### src/rtl/vme_slave_responder_pkg.sv
// Shared VMEbus definitions: strobe levels, transceiver direction, A24 AM codes,
// slave state encoding and byte-lane helpers.
package vme_slave_responder_pkg;

  localparam logic ACTIVE   = 1'b0;
  localparam logic INACTIVE = 1'b1;

  localparam logic DIR_IN  = 1'b0;
  localparam logic DIR_OUT = 1'b1;

  localparam logic [5:0] AM_A24_USR_DATA = 6'h39;
  localparam logic [5:0] AM_A24_USR_PROG = 6'h3A;
  localparam logic [5:0] AM_A24_SUP_DATA = 6'h3D;
  localparam logic [5:0] AM_A24_SUP_PROG = 6'h3E;

  typedef enum logic [2:0] {
    ST_IDLE,
    ST_DECODE,
    ST_ACCESS,
    ST_ACK,
    ST_WAIT_RELEASE
  } vme_state_e;

  function automatic logic am_is_a24(input logic [5:0] am);
    return (am == AM_A24_USR_DATA) || (am == AM_A24_USR_PROG) ||
           (am == AM_A24_SUP_DATA) || (am == AM_A24_SUP_PROG);
  endfunction

  // Big-endian lanes: be[3] is byte offset 0.
  function automatic logic [3:0] byte_enables(input logic lword_n,
                                              input logic [1:0] ds_n,
                                              input logic a1);
    logic [3:0] be;
    if (ds_n == 2'b00)
      be = (lword_n == ACTIVE) ? 4'b1111 : (a1 ? 4'b0011 : 4'b1100);
    else
      be = 4'b1000 >> {a1, ~ds_n[0]};
    return be;
  endfunction

  function automatic logic size_illegal(input logic lword_n,
                                        input logic [1:0] ds_n,
                                        input logic a1);
    return (lword_n == ACTIVE) && (a1 || (ds_n != 2'b00));
  endfunction

endpackage

### src/rtl/vme_slave_responder_sync.sv
// Parameterized-width two-flop synchronizer for asynchronous backplane strobes.
module vme_sync #(
  parameter int           W       = 1,
  parameter logic [W-1:0] RST_VAL = '0
) (
  input  logic         i_clock,
  input  logic         i_reset,
  input  logic [W-1:0] i_d,
  output logic [W-1:0] o_q
);

  logic [W-1:0] r_meta;
  logic [W-1:0] r_sync;

  always_ff @(posedge i_clock) begin
    if (i_reset) begin
      r_meta <= RST_VAL;
      r_sync <= RST_VAL;
    end else begin
      r_meta <= i_d;
      r_sync <= r_meta;
    end
  end

  assign o_q = r_sync;

endmodule

### src/rtl/vme_slave_responder.sv
// VMEbus A24 slave: forwards backplane cycles hitting BASE to the local bus and drives DTACK.
// Optional VME_SLAVE_BERR_EN adds BERR on illegal size and a local_ack timeout.
module vme_slave_responder
  import vme_slave_responder_pkg::*;
#(
  parameter logic [3:0] BASE = 4'h3
`ifdef VME_SLAVE_BERR_EN
  , parameter int TIMEOUT = 64
`endif
) (
  input  logic        i_clock,
  input  logic        i_reset,
  input  logic        i_bus_owned,
  input  logic        i_vme_as,
  input  logic [1:0]  i_vme_ds,
  input  logic        i_vme_lword,
  input  logic        i_vme_write,
  input  logic [23:0] i_vme_address,
  input  logic [5:0]  i_vme_address_mod,
  output logic        o_vme_dtack,
  output logic        o_vme_berr,
  output logic        o_data_oe,
  output logic        o_data_dir,
  output logic        o_local_req,
  output logic        o_local_write,
  output logic [23:0] o_local_addr,
  output logic [3:0]  o_local_be,
  input  logic        i_local_ack
);

  logic [3:0] w_sync_q;
  logic       w_as_s;
  logic [1:0] w_ds_s;
  logic       w_write_s;
  logic       w_sel;
  logic       w_illegal;
  logic [3:0] w_be;
  logic       w_unused_addr0;

  vme_state_e  r_state;
  logic        r_dtack;
  logic        r_data_oe;
  logic        r_data_dir;
  logic        r_local_req;
  logic        r_local_write;
  logic [23:0] r_local_addr;
  logic [3:0]  r_local_be;

  vme_sync #(.W(4), .RST_VAL(4'hF)) u_sync (
    .i_clock (i_clock),
    .i_reset (i_reset),
    .i_d     ({i_vme_as, i_vme_ds, i_vme_write}),
    .o_q     (w_sync_q)
  );

  assign w_as_s    = w_sync_q[3];
  assign w_ds_s    = w_sync_q[2:1];
  assign w_write_s = w_sync_q[0];

  // Address, AM and LWORD are stable while AS is low, so they are used raw.
  assign w_sel     = (i_bus_owned == INACTIVE) && am_is_a24(i_vme_address_mod) &&
                     (i_vme_address[23:20] == BASE);
  assign w_be      = byte_enables(i_vme_lword, w_ds_s, i_vme_address[1]);
  assign w_illegal = size_illegal(i_vme_lword, w_ds_s, i_vme_address[1]);
  assign w_unused_addr0 = i_vme_address[0];

`ifdef VME_SLAVE_BERR_EN
  localparam int TMO_W = (TIMEOUT > 2) ? $clog2(TIMEOUT) : 1;
  localparam logic [TMO_W-1:0] TMO_LAST = TMO_W'(TIMEOUT - 1);
  logic             r_berr;
  logic [TMO_W-1:0] r_tmo;
`endif

  always_ff @(posedge i_clock) begin
    if (i_reset) begin
      r_state       <= ST_IDLE;
      r_dtack       <= INACTIVE;
      r_data_oe     <= INACTIVE;
      r_data_dir    <= DIR_IN;
      r_local_req   <= 1'b0;
      r_local_write <= 1'b0;
      r_local_addr  <= '0;
      r_local_be    <= '0;
`ifdef VME_SLAVE_BERR_EN
      r_berr        <= INACTIVE;
      r_tmo         <= '0;
`endif
    end else begin
      case (r_state)
        ST_IDLE: begin
          if (w_as_s == ACTIVE) r_state <= ST_DECODE;
        end
        ST_DECODE: begin
          if (w_as_s == INACTIVE) begin
            r_state <= ST_IDLE;
          end else if (!w_sel) begin
            r_state <= ST_WAIT_RELEASE;
          end else if (w_ds_s != 2'b11) begin
            if (w_illegal) begin
`ifdef VME_SLAVE_BERR_EN
              r_berr  <= ACTIVE;
              r_state <= ST_ACK;
`else
              r_state <= ST_WAIT_RELEASE;
`endif
            end else begin
              r_local_req   <= 1'b1;
              r_local_write <= (w_write_s == ACTIVE);
              r_local_addr  <= {i_vme_address[23:2], 2'b00};
              r_local_be    <= w_be;
              r_data_dir    <= (w_write_s == ACTIVE) ? DIR_IN : DIR_OUT;
              r_data_oe     <= ACTIVE;
              r_state       <= ST_ACCESS;
`ifdef VME_SLAVE_BERR_EN
              r_tmo         <= '0;
`endif
            end
          end
        end
        ST_ACCESS: begin
          if (w_as_s == INACTIVE) begin
            r_local_req <= 1'b0;
            r_data_oe   <= INACTIVE;
            r_state     <= ST_IDLE;
          end else if (i_local_ack) begin
            r_local_req <= 1'b0;
            r_dtack     <= ACTIVE;
            r_state     <= ST_ACK;
`ifdef VME_SLAVE_BERR_EN
          end else if (r_tmo == TMO_LAST) begin
            r_local_req <= 1'b0;
            r_berr      <= ACTIVE;
            r_state     <= ST_ACK;
          end else begin
            r_tmo <= r_tmo + 1'b1;
`endif
          end
        end
        ST_ACK: begin
          if (w_ds_s == 2'b11) begin
            r_dtack   <= INACTIVE;
            r_data_oe <= INACTIVE;
`ifdef VME_SLAVE_BERR_EN
            r_berr    <= INACTIVE;
`endif
            r_state   <= ST_WAIT_RELEASE;
          end
        end
        ST_WAIT_RELEASE: begin
          if (w_as_s == INACTIVE) r_state <= ST_IDLE;
        end
        default: r_state <= ST_IDLE;
      endcase
    end
  end

  assign o_vme_dtack   = r_dtack;
  assign o_data_oe     = r_data_oe;
  assign o_data_dir    = r_data_dir;
  assign o_local_req   = r_local_req;
  assign o_local_write = r_local_write;
  assign o_local_addr  = r_local_addr;
  assign o_local_be    = r_local_be;
`ifdef VME_SLAVE_BERR_EN
  assign o_vme_berr    = r_berr;
`else
  assign o_vme_berr    = INACTIVE;
`endif

endmodule

### config.mk
export PLATFORM = ihp-sg13g2
export DESIGN_NAME = vme_slave_responder
export DESIGN_NICKNAME = d
export VERILOG_FILES = /design/src/rtl/vme_slave_responder_pkg.sv /design/src/rtl/vme_slave_responder_sync.sv /design/src/rtl/vme_slave_responder.sv
export SDC_FILE = /design/constraint.sdc
export NUM_CORES = 1
export LEC_CHECK = 0
export ABC_CLOCK_PERIOD_IN_PS = 2600
export BUFFER_PORTS_ARGS = -buffer_cell sg13g2_buf_2
export CAP_MARGIN = 30
export CORE_MARGIN = 20
export CORE_UTILIZATION = 30
export CTS_BUF_LIST = sg13g2_buf_8
export DETAILED_ROUTE_END_ITERATION = 8
export GPL_ROUTABILITY_DRIVEN = 0
export PLACE_DENSITY_LB_ADDON = 0.1
export SLEW_MARGIN = 20
export SYNTH_ARGS = -nofsm -noshare
export SYNTH_HDL_FRONTEND = slang
export SYNTH_HIERARCHICAL = 1
export SYNTH_SLANG_ARGS = --single-unit
### constraint.sdc
create_clock -name i_clock -period 2.6 [get_ports i_clock]
set_clock_uncertainty 0.1 [all_clocks]
set_input_delay 0.39 -clock i_clock [delete_from_list [all_inputs] [get_ports i_clock]]
set_output_delay 0.39 -clock i_clock [all_outputs]
set_load 0.02 [all_outputs]
==> flow_metrics.env <==
export IMPL_synth_ff_type="dfrbpq_1"
export IMPL_netlist_area_um2=3530
export IMPL_leakage_nw=412
export IMPL_rows=27
export IMPL_antenna_found_initial=0
export IMPL_synth_compound_area_frac=0.0982
export IMPL_cts_tree="built"
export IMPL_fin_crit_ns=1.70
export IMPL_outcome="finished clean"
export IMPL_portBuffers=67
export IMPL_synth_seq_cells=42
export IMPL_yosys_area_top_type="dfrbpq_1"
export IMPL_avgSynthCellArea_um2=17.4
export IMPL_first_pass_iters=4
export IMPL_grt_pass1_vias=1684
export IMPL_ioPinCount=73
export IMPL_drv_fanout=0
export IMPL_vias_per_cell=4.77
export IMPL_postSynthCellCount=203
export IMPL_max_freq_ghz=0.589
export IMPL_drc=0
export IMPL_synth_xor_area_share=0.00411
export IMPL_min_path_type="reg2reg"
export IMPL_finalCritPeriodShare=0.653
export IMPL_worstPathRequired_ns=2.54
export IMPL_die_x_um=148
export IMPL_drt_iter0_markers=57
export IMPL_cp_data_arrival_time_ns=1.64
export IMPL_yosys_top_cells_area="dfrbpq_1 (58%), a21oi_1 (6.7%), nand2b_1 (6.2%)"
export IMPL_synth_top_area_share=0.583
export IMPL_finalSetupViolCount=0
export IMPL_grt_max_degree=9
export IMPL_ir_worst_vdd_uv=2510
export IMPL_rr_worst_depth=7
export IMPL_tightestPinTransition_ns=0.280
export IMPL_cts_sinks=42
export IMPL_synth_comb_area_leader="simple AND/OR/NAND/NOR gates"
export IMPL_ctsResizeCount=0
export IMPL_htreeDepth=3
export IMPL_diodes=0
export IMPL_grt_first_pass_wirelength_um=10600
export IMPL_num_nets_final=365
export IMPL_fin_setup_tns_ns=0
export IMPL_crit_path_start="i_bus_owned"
export IMPL_worst_r2r_endpoint="o_local_addr[8]"
export IMPL_synth_area_mux_share=0.0154
export IMPL_ys_seq_area_frac=0.583
export IMPL_drtAntennaViolNets=0
export IMPL_synth_top_cells_by_count="dfrbpq_1 (42), a21oi_1 (26), nand2b_1 (24), nand2_1 (21), nor2_1 (12)"
export IMPL_final_util=0.424
export IMPL_powerDensity_nw_per_um2=297
export IMPL_coreArea_um2=11000
export IMPL_postCtsHoldBufs=0
export IMPL_r2r_start="r_state[1]"
export IMPL_grt_ovfl_total=0
export IMPL_endpoint="o_local_addr[8]"
export IMPL_clk_pin_slew_ns=0.03
export IMPL_hpwlAfterDp_um=5570
export IMPL_taps=0
export IMPL_routed_wl_um=6940
export IMPL_ys_warn_count=4
export IMPL_cts_buffers_inserted=9
export IMPL_rsz0062_at_grt="no"
export IMPL_start_kind="primary input"
export IMPL_insertion_delay_ns=0.17
export IMPL_synth_simple_area_share=0.247
export IMPL_die_h_um=148
export IMPL_critPathCaptureType="flop"
export IMPL_maxSlewViolCount=0
export IMPL_avgRoutedWirePerCell_um=21.0
export IMPL_cts_buffer_depth=2
export IMPL_reg2reg_slack_ns=1.05
export IMPL_area_delta_synth_final_pct=32.4
export IMPL_dieArea_um2=22000
export IMPL_worstPathMaxFanout=8
export IMPL_crit_type="in2reg"
export IMPL_synth_most_common_cell="dfrbpq_1"
export IMPL_dr_total_vias=1575
export IMPL_hold_viol=0
export IMPL_grt_usage=0.0442
export IMPL_initial_core_util=0.320
export IMPL_drv_cap=0
export IMPL_clock_root_buffer="buf_8"
export IMPL_cts_setup_buffers=0
export IMPL_synthDistinctLibCells=29
export IMPL_drive_above_1_share=0.233
export IMPL_maxSlewHeadroom=0.888
placed cells by master, fill, tap and decap left out, drive strengths merged:
cell type  count
a221oi         1
and2           6
o21ai          8
xor2           1
nand2         21
nor3           4
or2           10
tiehi         43
mux2           3
nand2b        24
and4           1
a21oi         26
nand3          4
a22oi          1
inv           12
tielo          2
and3           1
or4            1
nor4           2
nor2          12
buf           92
nor2b          6
dfrbpq        42
nand3b         3
a21o           1
nand4          3
sequential cells by signal, indices dropped and copies added (netlist names):
signal	cells
o_local_addr	22
o_local_be	4
u_sync/o_q	4
u_sync/r_meta	4
r_state	3
o_data_dir	1
o_data_oe	1
o_local_req	1
o_local_write	1
o_vme_dtack	1
routing by layer:
metal / track usage / wire, um / vias up
Metal1: - / - / 908
Metal2: 0.110 / 3830 / 659
Metal3: 0.0715 / 3040 / 8
Metal4: 0 / 65 / 0
Metal5: 0 / 0 / -
stage by stage:
stage | total power [mW] | hold slack (ns) | instance area (um2) | std cells | setup slack [ns]
2_1_floorplan | 0.938 | 0.166 | 3830 | 245 | 1.13
3_3_place_gp | 0.960 | 0.164 | 4430 | 315 | 0.720
3_5_place_dp | 0.960 | 0.166 | 4430 | 315 | 0.707
4_1_cts | 1.40 | 0.174 | 4670 | 330 | 0.882
5_1_grt | 1.44 | 0.180 | 4670 | 330 | 0.763
6_report | 1.39 | 0.170 | 4670 | 330 | 0.902
worst min path at each step:
| stage | from | end | slack (ns) | depth (start not counted) |
|---|---|---|---|---|
| after floorplan | u_sync/r_meta[0] | u_sync/o_q[0] | 0.17 | 1 |
| after global placement | o_local_addr[23] | o_local_addr[23] | 0.16 | 1 |
| after detailed placement | o_local_addr[23] | o_local_addr[23] | 0.17 | 1 |
| after CTS | o_local_addr[22] | o_local_addr[22] | 0.17 | 1 |
| after global routing | o_local_addr[22] | o_local_addr[22] | 0.18 | 1 |
| final | o_local_addr[22] | o_local_addr[22] | 0.17 | 1 |
worst max-delay path, cell delays in order:
cell	delay (ns)
buf_2	0.05
and4_1	0.15
nand4_1	0.26
nor3_2	0.22
buf_1	0.20
buf_1	0.19
nand2_1	0.09
a21oi_1	0.08
cells by family (layout without fill, tap and decap cells):
group / count (synthesis) / count (layout)
xor+xnor: 1 / 1
buf+inv: 19 / 104
simple gates: 98 / 98
compound gates: 37 / 37
flops: 42 / 42
mux: 3 / 3
other cells: 3 / 45
where the power goes:
part,internal (mW),total (mW),switching (mW)
Sequential,0.871,0.875,0.00386
Clock,0.261,0.434,0.172
Combinational,0.0365,0.0779,0.0413
area by class of cell:
cell class                 instances  area [um2]
timing repair buffer              83         724
tie                               45         327
clock buffer                       9         212
multi-input combinational        139        1290
clock inverter                     6        32.7
inverter                           6        32.7
sequential                        42        2060
fill                             714        6350
(Power assumes the default switching activity.)
